<file path="config.mk">
export PLATFORM = asap7
export DESIGN_NAME = fifo_wr_arbiter
export DESIGN_NICKNAME = d
export VERILOG_FILES = /design/src/rtl/fifo_arb_pkg.sv /design/src/rtl/rr_picker.sv /design/src/rtl/fifo_wr_arbiter.sv
export SDC_FILE = /design/constraint.sdc
export NUM_CORES = 1
export LEC_CHECK = 0
export BUFFER_PORTS_ARGS = -buffer_cell BUFx2_ASAP7_75t_R
export CORE_MARGIN = 1
export CORE_UTILIZATION = 48
export CORNER = TC
export DETAILED_ROUTE_END_ITERATION = 6
export MAX_ROUTING_LAYER = M5
export PLACE_DENSITY = 0.82
export SYNTH_ARGS = -nofsm -noshare
export SYNTH_HDL_FRONTEND = slang
export SYNTH_SLANG_ARGS = --single-unit
</file>
<file path="constraint.sdc">
# times in ps, capacitances in fF
create_clock -name clk -period 360 [get_ports clk]
set_input_delay 90 -clock clk [delete_from_list [all_inputs] [get_ports clk]]
set_output_delay 90 -clock clk [all_outputs]
set_load 0.5 [all_outputs]
</file>
<file path="src/rtl/fifo_arb_pkg.sv">
// Shared types and helpers for the round-robin FIFO write arbiter.
package fifo_arb_pkg;

    typedef enum logic {
        ARB_IDLE  = 1'b0,
        ARB_BURST = 1'b1
    } arb_state_t;

    // Index width for N items; a single requester still needs one bit.
    function automatic int idx_width(input int n);
        return (n > 1) ? $clog2(n) : 1;
    endfunction

endpackage

</file>
<file path="src/rtl/rr_picker.sv">
// Combinational round-robin picker: first set request at or above rr_ptr, wrapping.
module rr_picker
    import fifo_arb_pkg::*;
#(
    parameter  int N_REQ = 4,
    localparam int IW    = idx_width(N_REQ)
) (
    input  logic [N_REQ-1:0] req,
    input  logic [IW-1:0]    rr_ptr,
    output logic             found,
    output logic [IW-1:0]    pick
);

    logic [IW-1:0] idx;

    // Scan from the farthest offset down so the nearest request wins last.
    always_comb begin
        found = 1'b0;
        pick  = '0;
        idx   = '0;
        for (int k = N_REQ - 1; k >= 0; k--) begin
            idx = IW'((int'(rr_ptr) + k) % N_REQ);
            if (req[idx]) begin
                found = 1'b1;
                pick  = idx;
            end
        end
    end

endmodule

</file>
<file path="src/rtl/fifo_wr_arbiter.sv">
// Round-robin arbiter sharing one FIFO write port between N_REQ producers,
// granting bursts of up to MAX_BURST beats and rotating priority after each burst.
module fifo_wr_arbiter
    import fifo_arb_pkg::*;
#(
    parameter  int N_REQ     = 4,
    parameter  int WIDTH     = 8,
    parameter  int MAX_BURST = 4,
    localparam int IW        = idx_width(N_REQ)
) (
    input  logic                   clk,
    input  logic                   reset_n,
    input  logic [N_REQ-1:0]       req,
    input  logic [N_REQ*WIDTH-1:0] req_data,
    output logic [N_REQ-1:0]       gnt,
    input  logic                   fifo_full,
    output logic                   fifo_write_en,
    output logic [WIDTH-1:0]       fifo_data_in,
    output logic [IW-1:0]          owner,
    output logic                   busy,
    output arb_state_t             state_dbg
);

    localparam int BW = $clog2(MAX_BURST + 1);

    arb_state_t    state, state_nxt;
    logic [IW-1:0] owner_nxt;
    logic [IW-1:0] rr_ptr, rr_ptr_nxt;
    logic [BW-1:0] beat_cnt, beat_cnt_nxt;
    logic          pick_found;
    logic [IW-1:0] pick_idx;
    logic          owner_req;
    logic          beat;
    logic          last_beat;

    rr_picker #(.N_REQ(N_REQ)) u_picker (
        .req    (req),
        .rr_ptr (rr_ptr),
        .found  (pick_found),
        .pick   (pick_idx)
    );

    assign owner_req = req[owner];
    assign beat      = (state == ARB_BURST) & owner_req & ~fifo_full;
    assign last_beat = beat & (beat_cnt == BW'(MAX_BURST - 1));

    always_ff @(posedge clk or negedge reset_n) begin
        if (!reset_n) begin
            state    <= ARB_IDLE;
            owner    <= '0;
            rr_ptr   <= '0;
            beat_cnt <= '0;
        end else begin
            state    <= state_nxt;
            owner    <= owner_nxt;
            rr_ptr   <= rr_ptr_nxt;
            beat_cnt <= beat_cnt_nxt;
        end
    end

    // A full FIFO blocks the beat, so owner, count and state simply hold.
    always_comb begin
        state_nxt    = state;
        owner_nxt    = owner;
        rr_ptr_nxt   = rr_ptr;
        beat_cnt_nxt = beat_cnt;
        case (state)
            ARB_IDLE: begin
                if (pick_found) begin
                    owner_nxt    = pick_idx;
                    beat_cnt_nxt = '0;
                    state_nxt    = ARB_BURST;
                end
            end
            ARB_BURST: begin
                if (beat) beat_cnt_nxt = beat_cnt + 1'b1;
                if (last_beat || !owner_req) begin
                    state_nxt  = ARB_IDLE;
                    rr_ptr_nxt = (owner == IW'(N_REQ - 1)) ? '0 : owner + 1'b1;
                end
            end
            default: state_nxt = ARB_IDLE;
        endcase
    end

    always_comb begin
        gnt = '0;
        if (state == ARB_BURST) gnt[owner] = owner_req & ~fifo_full;
    end

    assign fifo_write_en = |gnt;
    assign fifo_data_in  = req_data[owner*WIDTH +: WIDTH];
    assign busy          = (state == ARB_BURST);
    assign state_dbg     = state;

endmodule

</file>
==> Yosys cells after proc, flatten, opt, wreduce, memory -nomap -nowiden <==
Cells that the tools add are included.
{ "word_totals": {"regBits": 8, "word_cells": 62, "output_inout_bits": 17, "inputBits": 39} }
{ "op_classes": {"shifts": 1, "n_bitwise": 7, "n_reduce_logical": 7, "add_sub_neg": 5, "muxes": 28, "n_eq_ne": 4, "magnitude_cmp": 6} }
{ "ops": {"columns": ["op", "count"], "rows": [
  ["32-bit by 6-bit variable part select with 8-bit output", 1],
  ["2-bit by 3-bit < comparator with 1-bit output (second input constant)", 5],
  ["1-bit 2-to-1 mux", 12],
  ["1-bit binary-select mux with 2-bit select", 5],
  ["2-bit 2-to-1 mux", 5],
  ["3-bit 2-to-1 mux", 2],
  ["3-bit case mux with 2 select lines", 1],
  ["2-bit AND reduction", 3],
  ["2-bit by 1-bit adder with 2-bit output (second input constant)", 2],
  ["2-bit adder (second input constant)", 2],
  ["1-bit bitwise AND", 4],
  ["4-bit bitwise AND", 1],
  ["4-bit 2-to-1 mux", 1],
  ["4-bit OR reduction", 1],
  ["3-bit by 1-bit adder with 3-bit output (second input constant)", 1],
  ["3-bit by 2-bit == test with 1-bit output (second input constant)", 1],
  ["1-bit demux with 2-bit select", 1],
  ["2-bit == test (second input constant)", 1],
  ["2-bit by 1-bit greater-or-equal comparator with 1-bit output (second input constant)", 1],
  ["2-bit by 1-bit != test with 1-bit output (second input constant)", 1],
  ["2-bit != test (second input constant)", 1],
  ["1-bit NOT", 2],
  ["1-bit case mux with 2 select lines", 1],
  ["1-bit logical AND", 1],
  ["2 further kinds", 2]
]} }

==> Depth between registers and ports, before layout <==
Gate-level depths: netlist of run 1.
{ "logic_depth": {"word_depth": 9, "ltp_mapped": 7, "depth_no_buf": 5} }

==> Cells and area by module <==
Synthesis of run 1 repeated with hierarchy kept, for this count alone.
{ "unflattened": {"cells_unflattened": 127, "hier_area_um2": 13.647} }
{ "by_module_without_submodules": {"columns": ["module", "seq_area_each_um2", "cells_per_inst", "n_inst", "area_per_inst_um2"], "rows": [
  ["fifo_wr_arbiter", 3.033, 113, 1, 12.364],
  ["rr_picker", 0.000, 14, 1, 1.283]
]} }

==> Worst setup path before layout of run 1 <==
No wires, ideal clock.
{ "synth_timing": {"path_kind": "reg2out", "startpoint": "reg owner[1]", "endpoint": "out fifo_data_in[6]", "slack_ps": 66.5, "path_stages_with_launch": 6, "t_arrival_ps": 203.5, "required_ps": 270.0, "path_buffers": 2, "cell_sequence": "DFFASRHQNx1 BUFx2 BUFx2 AND2x2 AO21x1 OA21x2"} }
{ "synth_via": {"elab_chain_cells": 1} }
{ "synth_lines": {"columns": ["item", "line_no", "text"], "rows": [
  ["start: declaration", "fifo_wr_arbiter.sv:19", "output logic [IW-1:0] owner,"],
  ["start signal: assignment", "fifo_wr_arbiter.sv:55", "owner <= owner_nxt;"],
  ["32-bit by 6-bit variable part select with 8-bit output", "fifo_wr_arbiter.sv:92", "assign fifo_data_in = req_data[owner*WIDTH +: WIDTH];"],
  ["end: declaration", "fifo_wr_arbiter.sv:18", "output logic [WIDTH-1:0] fifo_data_in,"]
]} }
Every way passes these cells.

==> Final worst setup path of run 1 <==
{ "layout_timing": {"startpoint": "reg owner[1]", "endpoint": "out fifo_write_en"} }
{ "layout_via": {"elab_chain_cells": 7, "elab_cells_between_ends": 11, "classes_between": "order compare (2); mux (5); bitwise (2); reduce/logical (2)"} }
{ "layout_lines": {"columns": ["item", "line_no", "text"], "rows": [
  ["2-bit by 3-bit < comparator with 1-bit output (implied by the code) or 2-bit by 1-bit greater-or-equal comparator with 1-bit output (tied branches)", "fifo_wr_arbiter.sv:88", "if (state == ARB_BURST) gnt[owner] = owner_req & ~fifo_full;"],
  ["1-bit logical AND (implied by the code)", "fifo_wr_arbiter.sv:88", null],
  ["1-bit 2-to-1 mux (implied by the code)", "fifo_wr_arbiter.sv:88", null],
  ["1-bit demux with 2-bit select", "fifo_wr_arbiter.sv:88", null],
  ["4-bit bitwise AND (no line) *", null, null],
  ["4-bit 2-to-1 mux *", "fifo_wr_arbiter.sv:88", null],
  ["4-bit OR reduction *", "fifo_wr_arbiter.sv:91", "assign fifo_write_en = |gnt;"],
  ["end: declaration", "fifo_wr_arbiter.sv:17", "output logic fifo_write_en,"]
]} }
Mark *: on every way between the ends. The rest lies on a longest branch, timed or not. The select of a mux whose other input is x is not followed.

==> flow_metrics.env, run 1 <==
export IMPL_num_rows=20
export IMPL_power_switching_mw=0.1258
export IMPL_required_ps=270
export IMPL_synth_distinct_cells=28
export IMPL_p_comb_share_pct=75.9
export IMPL_routedLengthm2_um=121
export IMPL_synthArstFlopShare_pct=100.0
export IMPL_final_hold_viol_count=0
export IMPL_p_per_area_mw_per_mm2=16310
export IMPL_ir_worst_vdd_mv=6.981
export IMPL_yosysMostFrequentCell="AO21x1"
export IMPL_gr_total_overflow=0
export IMPL_routed_via_density=5.917
export IMPL_nNetsFinal=231
export IMPL_worstSetupPathType="reg2out"
export IMPL_ys_seq_area_share_pct=20.82
export IMPL_finClkSkew_ps=1.840
export IMPL_p_leak_nw=15.30
export IMPL_synth_area_leader_cell="DFFASRHQNx1"
export IMPL_r2r_cells=6
export IMPL_gp_congestion=0.5647
export IMPL_initial_core_util_pct=49.45
export IMPL_swShare_pct=39.09
export IMPL_syn_to_final_growth_pct=35.44
export IMPL_yosys_warnings=1
export IMPL_wire_per_inst_um=1.509
export IMPL_cts_buffers=3
export IMPL_ys_ff_latch=8
export IMPL_pwr_share_clk_pct=5.3
export IMPL_synthCells=132
export IMPL_numClockSinks=8
export IMPL_dp_hpwl_um=297.7
export IMPL_cap_violations=0
export IMPL_setup_viol_count_final=0
export IMPL_rsz0062_at_grt="no"
export IMPL_drc=0
export IMPL_slew_headroom_pct=73.57
export IMPL_grt_max_degree=24
export IMPL_n_antenna_cell=0
export IMPL_hp_class="in2async"
export IMPL_worst_pin_slew_ps=84.59
export IMPL_place_inst=227
export IMPL_vias=1361
export IMPL_drt_wl_total_um=347
export IMPL_r2r_start="owner[1]"
export IMPL_cp_start_kind="flip-flop"
export IMPL_max_freq_ghz=2.868
export IMPL_drive_gt1_share_pct=63.16
export IMPL_die_y_um=7.508
export IMPL_outcome="complete, no violations"
export IMPL_end_kind="output pin"
export IMPL_final_max_slew_viol_count=0
export IMPL_port_buffers=55
export IMPL_coreArea_sq_um=29.45
export IMPL_finalNonFillerCells=230
export IMPL_timing_final_crit_share_pct=96.86
export IMPL_period_minus_slack_ps=348.7
export IMPL_die_area_sq_um=56.37
export IMPL_pin_count=56
export IMPL_syn_area_per_cell_sq_um=0.1103
export IMPL_drt_first_pass_iters=2
export IMPL_h_tree_depth=1
export IMPL_r2r_end="beat_cnt[1]"
export IMPL_path_clk_slew_ps=15
export IMPL_m3_length_um=161
export IMPL_seqPwrFrac_pct=18.8
export IMPL_clk_latency_ps=37
export IMPL_synth_main_ff_cell="DFFASRHQNx1"
export IMPL_wl_m4_um=38
export IMPL_first_iter_violations=28
export IMPL_clock_root_buffer="BUFx2"
export IMPL_grt_util_all_layers_pct=9.987
export IMPL_timing_setup_tns_ps=0
export IMPL_die_w_um=7.508
export IMPL_postRouteAntennaNets=0
export IMPL_intPower_mw=0.1960
export IMPL_nFillCells=190
export IMPL_cts_tree="built"
export IMPL_ys_top_cells_by_area="DFFASRHQNx1 21%, AO21x1 14%, AND2x2 13%"
export IMPL_grt_pass1_wl_um=573
export IMPL_synth_area_sq_um=14.57
export IMPL_post_cts_setup_buffers=0
export IMPL_worst_ep_arrival_time_ps=259
export IMPL_synth_common_cells="23 x AO21x1, 21 x AND2x2, 12 x OA21x2, 10 x OR2x2, 9 x INVx1"
export IMPL_r2r_slack_ps=103
export IMPL_synth_top_area_share_pct=20.82
export IMPL_clockBufferDepth=2
export IMPL_grt_pass1_vias=1371
export IMPL_crit_fanout=23
==> layer usage <==
layer / share of wire, % / up-vias / track usage [%]
M1: - / 558 / -
M2: 35 / 676 / 15.24
M3: 46 / 100 / 15.19
M4: 11 / 27 / 3.481
M5: 7.5 / 0 / 3.630
M6: 0 / 0 / -
M7: 0 / - / -
==> area by class of cell <==
class                      instances  area, sq um  share of cell area (%)
inverter                          10       0.4811                   2.439
tie                                8       0.3499                   1.774
clock buffer                       3       0.2187                   1.109
timing repair buffer              58        4.330                   21.95
tap                               40        1.166                   5.913
multi-input combinational        103        10.15                   51.44
sequential                         8        3.033                   15.37
==> worst max-delay path by stage <==
| stage | cells past startpoint | slack (ps) | end | start |
|---|---|---|---|---|
| 3_5_place_dp | 5 | 40 | fifo_write_en | req[1] |
| 6_report | 5 | 11 | fifo_write_en | owner[1] |
| 5_1_grt | 5 | 5 | fifo_write_en | owner[1] |
| 2_1_floorplan | 5 | 66 | fifo_data_in[6] | owner[1] |
| 4_1_cts | 5 | 1 | fifo_write_en | owner[1] |
| 3_3_place_gp | 5 | 42 | fifo_write_en | req[1] |
==> worst max-delay path, stage by stage, from the launching register on <==
cell and delay (ps):
DFFASRHQNx1 60, BUFx6f 28, INVx4 25, AO21x1 34, AO22x2 39, BUFx2 24
==> power by group through the flow <==
stage	logic [mW]	registers [mW]	clock network, mW
floorplan	0.203	0.0536	0
global placement	0.241	0.0598	0
detailed placement	0.245	0.0603	0
CTS	0.245	0.0602	0.0174
global route	0.256	0.0614	0.0182
finish	0.244	0.0605	0.0171
==> metrics by stage <==
step / setup slack [ps] / hold slack (ps) / power, mW / area, sq um / util, %
CTS: 0.9976 / 47.40 / 0.3224 / 19.70 / 66.88
detailed placement: 39.78 / 79.67 / 0.3050 / 19.48 / 66.14
global route: 5.455 / 46.89 / 0.3358 / 19.73 / 66.98
floorplan: 66.45 / 68.84 / 0.2562 / 14.87 / -
finish: 11.31 / 48.25 / 0.3218 / 19.73 / 66.98
global placement: 42.45 / 80.67 / 0.3009 / 19.48 / 66.14
==> repair_timing <==
item                                    4_1_cts  5_1_grt
gates resized for setup                       0        2
endpoints found under the setup margin        0        2
hold buffers                                  0        0
endpoints found under the hold margin         0        0
==> logic make-up after synthesis <==
kind of cell / after synthesis / share of synthesized area, %
xor gates and xnor gates: 1 / 1.101
other: 1 / 0.3003
buffers and inverters: 20 / 9.209
AOI/OAI and AO/OA: 47 / 33.13
DFF: 8 / 20.82
and+or+nand+nor: 55 / 35.44
==> registers in the layout, summed over array words and instances, names as in the netlist <==
signal,flops
beat_cnt,3
busy,1
owner,2
rr_ptr,2
==> cell usage in the layout (no fill, tap or decap) <==
cell type / n
BUFx2: 58
AO21x1: 23
AND2x2: 21
OA21x2: 12
OR2x2: 10
INVx1: 9
DFFASRHQNx1: 8
TIEHIx1: 8
AND3x1: 7
NOR2x1: 4
OA211x2: 4
AND2x4: 3
OR3x1: 3
NOR2x2: 2
OR4x1: 2
NAND2x1: 2
AO21x2: 2
BUFx3: 2
INVx4: 1
AO22x2: 1
AO221x2: 1
AOI21x1: 1
AO211x2: 1
OR5x1: 1
XNOR2x2: 1
OAI22x1: 1
AO32x1: 1
BUFx6f: 1
No activity file was read; power rests on OpenSTA's default activity.
==> inputs of run 2 (changes only) <==
--- a/config.mk
+++ b/config.mk
@@ -11,7 +11,7 @@
 export CORNER = TC
 export DETAILED_ROUTE_END_ITERATION = 6
 export MAX_ROUTING_LAYER = M5
-export PLACE_DENSITY = 0.82
+export PLACE_DENSITY = 0.81
 export SYNTH_ARGS = -nofsm -noshare
 export SYNTH_HDL_FRONTEND = slang
 export SYNTH_SLANG_ARGS = --single-unit
==> flow_metrics.env, run 2 (same netlist as run 1, synthesis figures left out) <==
export IMPL_coreArea_sq_um=29.45
export IMPL_crit_fanout=10
export IMPL_regArea_sq_um=3.033
export IMPL_nNetsFinal=234
export IMPL_largest_register="beat_cnt"
export IMPL_whs_ps=47.32
export IMPL_post_place_ws_ps=37.38
export IMPL_setup_viol_count_final=0
export IMPL_syn_to_final_growth_pct=36.74
export IMPL_die_w_um=7.508
export IMPL_nFillCells=188
export IMPL_period_minus_slack_ps=352.3
export IMPL_drt_wl_total_um=342
export IMPL_drt_first_pass_iters=2
export IMPL_p_leak_nw=15.50
export IMPL_postRouteAntennaNets=0
export IMPL_end_kind="output pin"
export IMPL_path_clk_slew_ps=16
export IMPL_timing_final_crit_share_pct=97.87
export IMPL_fin_ws_ps=7.661
export IMPL_vias=1391
export IMPL_grt_pass1_wl_um=563
export IMPL_final_area_sq_um=19.92
export IMPL_worst_pin_slew_ps=104.5
export IMPL_final_cell_mix="58 x BUFx2, 23 x AO21x1, 21 x AND2x2"
export IMPL_largest_register_ff_count=3
export IMPL_cts_buffers=3
export IMPL_placed_area_sq_um=19.51
export IMPL_timing_setup_tns_ps=0
export IMPL_clock_root_buffer="BUFx2"
export IMPL_top_regs="beat_cnt x3, owner x2, rr_ptr x2"
export IMPL_first_iter_violations=12
export IMPL_crit_path_cell_trace="BUFx3 -> AND2x2 -> AO21x1 -> OR2x2 -> OA21x2 -> BUFx2"
export IMPL_multiInputGateArea_sq_um=10.15
export IMPL_finClkSkew_ps=2.367
export IMPL_drive_gt1_share_pct=63.73
export IMPL_ctsHoldBuffers=0
export IMPL_clockBufferDepth=2
export IMPL_clk_latency_ps=38
export IMPL_h_tree_depth=1
export IMPL_port_buffers=55
export IMPL_outcome="complete, no violations"
export IMPL_p_per_area_mw_per_mm2=16390
export IMPL_ir_worst_vdd_mv=7.098
export IMPL_path_buf_inv=2
export IMPL_cp_start_kind="flip-flop"
export IMPL_worstSetupPathType="reg2out"
export IMPL_required_ps=270
export IMPL_num_rows=20
export IMPL_hp_class="in2async"
export IMPL_final_hold_viol_count=0
export IMPL_routed_via_density=5.970
export IMPL_wire_per_inst_um=1.468
export IMPL_critPathTopFamily="flip-flops"
export IMPL_max_freq_ghz=2.838
export IMPL_grt_util_all_layers_pct=9.783
export IMPL_drc=0
export IMPL_gr_total_overflow=0
export IMPL_n_antenna_cell=0
export IMPL_initial_core_util_pct=49.45
export IMPL_final_common_cell="BUFx2"
export IMPL_worst_ep_arrival_time_ps=262
export IMPL_gp_congestion=0.5503
export IMPL_die_y_um=7.508
export IMPL_slew_headroom_pct=67.35
export IMPL_slowest_stage="DFFASRHQNx1"
export IMPL_dp_hpwl_um=289.9
export IMPL_pin_count=56
export IMPL_grt_max_degree=24
export IMPL_numClockSinks=8
export IMPL_finalPower_mw=0.3264
export IMPL_max_stage_delay_ps=82
export IMPL_cts_tree="built"
export IMPL_grt_pass1_vias=1449
export IMPL_cap_violations=0
export IMPL_die_area_sq_um=56.37
export IMPL_final_max_slew_viol_count=0
==> run 2: changes by cell type in the layout (fill, tap and decap cells not counted), sizes merged <==
| cell | previous run | this run |
|---|---|---|
| BUF | 61 | 64 |
==> run 2: final timing paths <==
path / cells past startpoint / start / to / slack [ps]
setup reg to reg: 5 / owner[0] / beat_cnt[1] / 100
hold reg to reg: 2 / beat_cnt[2] / beat_cnt[2] / 83
min in group clk: 2 / beat_cnt[2] / beat_cnt[2] / 83
max in group asynchronous: 1 / reset_n / busy / 299
setup / recovery: 6 / owner[1] / fifo_data_in[1] / 8
hold / removal: 1 / reset_n / beat_cnt[2] / 47
==> run 2: area by class of cell <==
cell class                 count  area share [%]
sequential                     8           15.23
inverter                      10           2.343
tap                           40           5.857
timing repair buffer          61           22.77
tie                            8           1.757
clock buffer                   3           1.098
multi-input combinational    103           50.95
==> run 2: through the flow <==
step,std cells,utilization [%]
6_report,233,67.62
5_1_grt,233,67.62
4_1_cts,231,67.03
3_5_place_dp,228,66.24
3_3_place_gp,228,66.24
2_1_floorplan,139,-
==> run 2: layer usage <==
metal | vias up | global-route usage (%) | routed length [um]
M7 | - | - | 0
M6 | 0 | - | 0
M5 | 0 | 4.296 | 29
M4 | 31 | 2.828 | 33
M3 | 95 | 14.92 | 157
M2 | 701 | 14.77 | 121
M1 | 564 | - | -
==> run 2: where the power goes <==
group | switching, mW | leakage (nW) | internal (mW)
Combinational | 0.0969 | 14.0 | 0.150
Sequential | 0.0207 | 1.34 | 0.0416
Clock | 0.00882 | 0.205 | 0.00851
Total | 0.126 | 15.5 | 0.200
==> run 2: repair_timing <==
action	CTS	global route
gates resized for setup	1	0
setup endpoints to repair	1	9
cloned	0	0
setup buffers	0	2
==> inputs of run 3 (changes only) <==
--- a/config.mk
+++ b/config.mk
@@ -5,6 +5,7 @@
 export SDC_FILE = /design/constraint.sdc
 export NUM_CORES = 1
 export LEC_CHECK = 0
+export ABC_AREA = 1
 export BUFFER_PORTS_ARGS = -buffer_cell BUFx2_ASAP7_75t_R
 export CORE_MARGIN = 1
 export CORE_UTILIZATION = 48
==> flow_metrics.env, run 3 <==
export IMPL_outcome="complete, no violations"
export IMPL_max_freq_ghz=2.791
export IMPL_synth_common_cells="24 x NAND2x1, 13 x OAI21x1, 12 x INVx1, 11 x NOR2x1"
export IMPL_final_cell_mix="58 x BUFx2, 24 x NAND2x1, 13 x OAI21x1"
export IMPL_max_stage_delay_ps=78
export IMPL_place_inst=223
export IMPL_final_common_cell="BUFx2"
export IMPL_slew_headroom_pct=64.38
export IMPL_ys_seq_area_share_pct=20.47
export IMPL_largest_register="beat_cnt"
export IMPL_drive_gt1_share_pct=44.74
export IMPL_routedLengthm2_um=125
export IMPL_die_area_sq_um=57.08
export IMPL_synth_area_sq_um=14.81
export IMPL_grt_max_degree=10
export IMPL_drc=0
export IMPL_final_max_slew_viol_count=0
export IMPL_setup_viol_count_final=0
export IMPL_largest_register_ff_count=3
export IMPL_worstSetupPathType="reg2out"
export IMPL_crit_top_cell="OAI21x1"
export IMPL_rsz0062_at_grt="yes"
export IMPL_clockBufferDepth=2
export IMPL_pwr_share_clk_pct=4.6
export IMPL_syn_area_per_cell_sq_um=0.1204
export IMPL_yosys_warnings=1
export IMPL_cts_tree="built"
export IMPL_grt_pass1_vias=1281
export IMPL_cp_start_kind="flip-flop"
export IMPL_vias=1308
export IMPL_wire_per_inst_um=1.496
export IMPL_r2r_slack_ps=67
export IMPL_p_per_area_mw_per_mm2=17960
export IMPL_timing_final_crit_share_pct=99.53
export IMPL_synth_main_ff_cell="DFFASRHQNx1"
export IMPL_die_w_um=7.555
export IMPL_m3_length_um=155
export IMPL_drt_wl_total_um=344
export IMPL_period_minus_slack_ps=358.3
export IMPL_p_comb_share_pct=76.7
export IMPL_nNetsFinal=231
export IMPL_final_hold_viol_count=0
export IMPL_p_leak_nw=14.46
export IMPL_routed_top_layer="M5"
export IMPL_r2r_start="rr_ptr[0]"
export IMPL_post_place_ws_ps=24.41
export IMPL_ir_worst_vdd_mv=7.538
export IMPL_drt_first_pass_iters=2
export IMPL_swShare_pct=50.23
export IMPL_clock_root_buffer="BUFx2"
export IMPL_clk_latency_ps=38
export IMPL_n_antenna_cell=0
export IMPL_die_y_um=7.555
export IMPL_cts_buffers=3
export IMPL_path_clk_slew_ps=15
export IMPL_required_ps=270
export IMPL_end_kind="output pin"
export IMPL_syn_to_final_growth_pct=38.00
export IMPL_gp_congestion=0.5432
export IMPL_crit_fanout=5
export IMPL_synthCells=123
export IMPL_num_rows=20
export IMPL_cap_violations=0
export IMPL_worst_ep_arrival_time_ps=268
export IMPL_h_tree_depth=1
export IMPL_grt_util_all_layers_pct=9.946
export IMPL_finalNonFillerCells=230
export IMPL_seqPwrFrac_pct=18.7
export IMPL_routed_via_density=5.687
export IMPL_power_switching_mw=0.1844
export IMPL_pin_count=56
export IMPL_ys_top_cells_by_area="DFFASRHQNx1 20%, NAND2x1 14%, OAI21x1 10%"
export IMPL_fin_ws_ps=1.680
export IMPL_grt_pass1_wl_um=572
export IMPL_finalPower_mw=0.3671
export IMPL_postRouteAntennaNets=0
export IMPL_synth_area_leader_cell="DFFASRHQNx1"
export IMPL_worst_pin_slew_ps=114.0
export IMPL_crit_path_cell_trace="BUFx3 -> NOR2x2 -> NAND2x1 -> OAI21x1 -> OAI21x1 -> INVx3 -> AND2x2 -> BUFx2"
export IMPL_numClockSinks=8
export IMPL_slowest_stage="DFFASRHQNx1"
export IMPL_wl_m4_um=49
export IMPL_top_regs="beat_cnt x3, owner x2, rr_ptr x2"
export IMPL_ys_ff_latch=8
export IMPL_initial_core_util_pct=49.80
export IMPL_hp_class="in2async"
export IMPL_gr_total_overflow=0
export IMPL_dp_hpwl_um=298.3
export IMPL_finClkSkew_ps=2.374
export IMPL_first_iter_violations=8
export IMPL_yosysMostFrequentCell="NAND2x1"
export IMPL_coreArea_sq_um=29.74
export IMPL_synth_distinct_cells=23
export IMPL_startpoint="owner[1]"
export IMPL_synth_top_area_share_pct=20.47
export IMPL_intPower_mw=0.1827
export IMPL_port_buffers=55
export IMPL_synthArstFlopShare_pct=100.0
==> run 3: cell families after synthesis <==
logic type / share of synthesized area, %
simple gates: 31.50
compound gates: 33.17
buf+inv: 12.40
flops: 20.47
xor+xnor: 2.165
other cells: 0.2953
==> run 3: power groups by stage <==
stage / clock [mW] / sequential (mW) / combinational (mW)
after detailed placement: 0 / 0.0704 / 0.271
final: 0.0170 / 0.0687 / 0.281
after floorplan: 0 / 0.0579 / 0.242
after global placement: 0 / 0.0700 / 0.266
after global routing: 0.0184 / 0.0701 / 0.296
after CTS: 0.0172 / 0.0686 / 0.282
==> run 3: critical path, delay by kind of cell, from the launching register on <==
family,cells,cell delay (ps)
compound gates,2,46
buf+inv,3,60
flops,1,77
simple gates,3,46
==> run 3: final cells by class <==
class / instances / area (sq um)
repair buffers: 62 / 4.680
flip-flops and latches: 8 / 3.033
fillers: 176 / 9.302
multi-input cells: 91 / 9.900
clock buffers: 3 / 0.2187
inverters: 18 / 1.094
well taps: 40 / 1.166
tie cells: 8 / 0.3499
==> run 3: final timing paths <==
kind	end	cells past startpoint
max	gnt[3]	8
min in group clk	beat_cnt[2]	1
min	beat_cnt[1]	1
max in group asynchronous	rr_ptr[0]	1
min reg2reg	beat_cnt[2]	1
max reg2reg	beat_cnt[1]	7
==> run 3: what timing repair did <==
action / in CTS / in global routing
pin swaps: 1 / 1
hold buffers: 0 / 0
endpoints found under the setup margin: 2 / 2
gates resized for setup: 2 / 0
setup buffers: 3 / 1
==> run 3: stage by stage <==
step	TNS, ps	hold WS, ps	area (sq um)	utilization [%]
after CTS	0	48.55	20.35	68.43
after global routing	-19.04	47.02	20.44	68.73
after global placement	0	56.36	19.81	66.62
final	0	48.02	20.44	68.73
after detailed placement	0	57.15	19.81	66.62
after floorplan	0	54.75	15.12	-
==> run 3: layer usage <==
layer / track usage [%] / vias to the layer above
M1: - / 540
M2: 16.45 / 669
M3: 14.82 / 81
M4: 4.026 / 18
M5: 2.056 / 0
M6: - / 0
M7: - / -
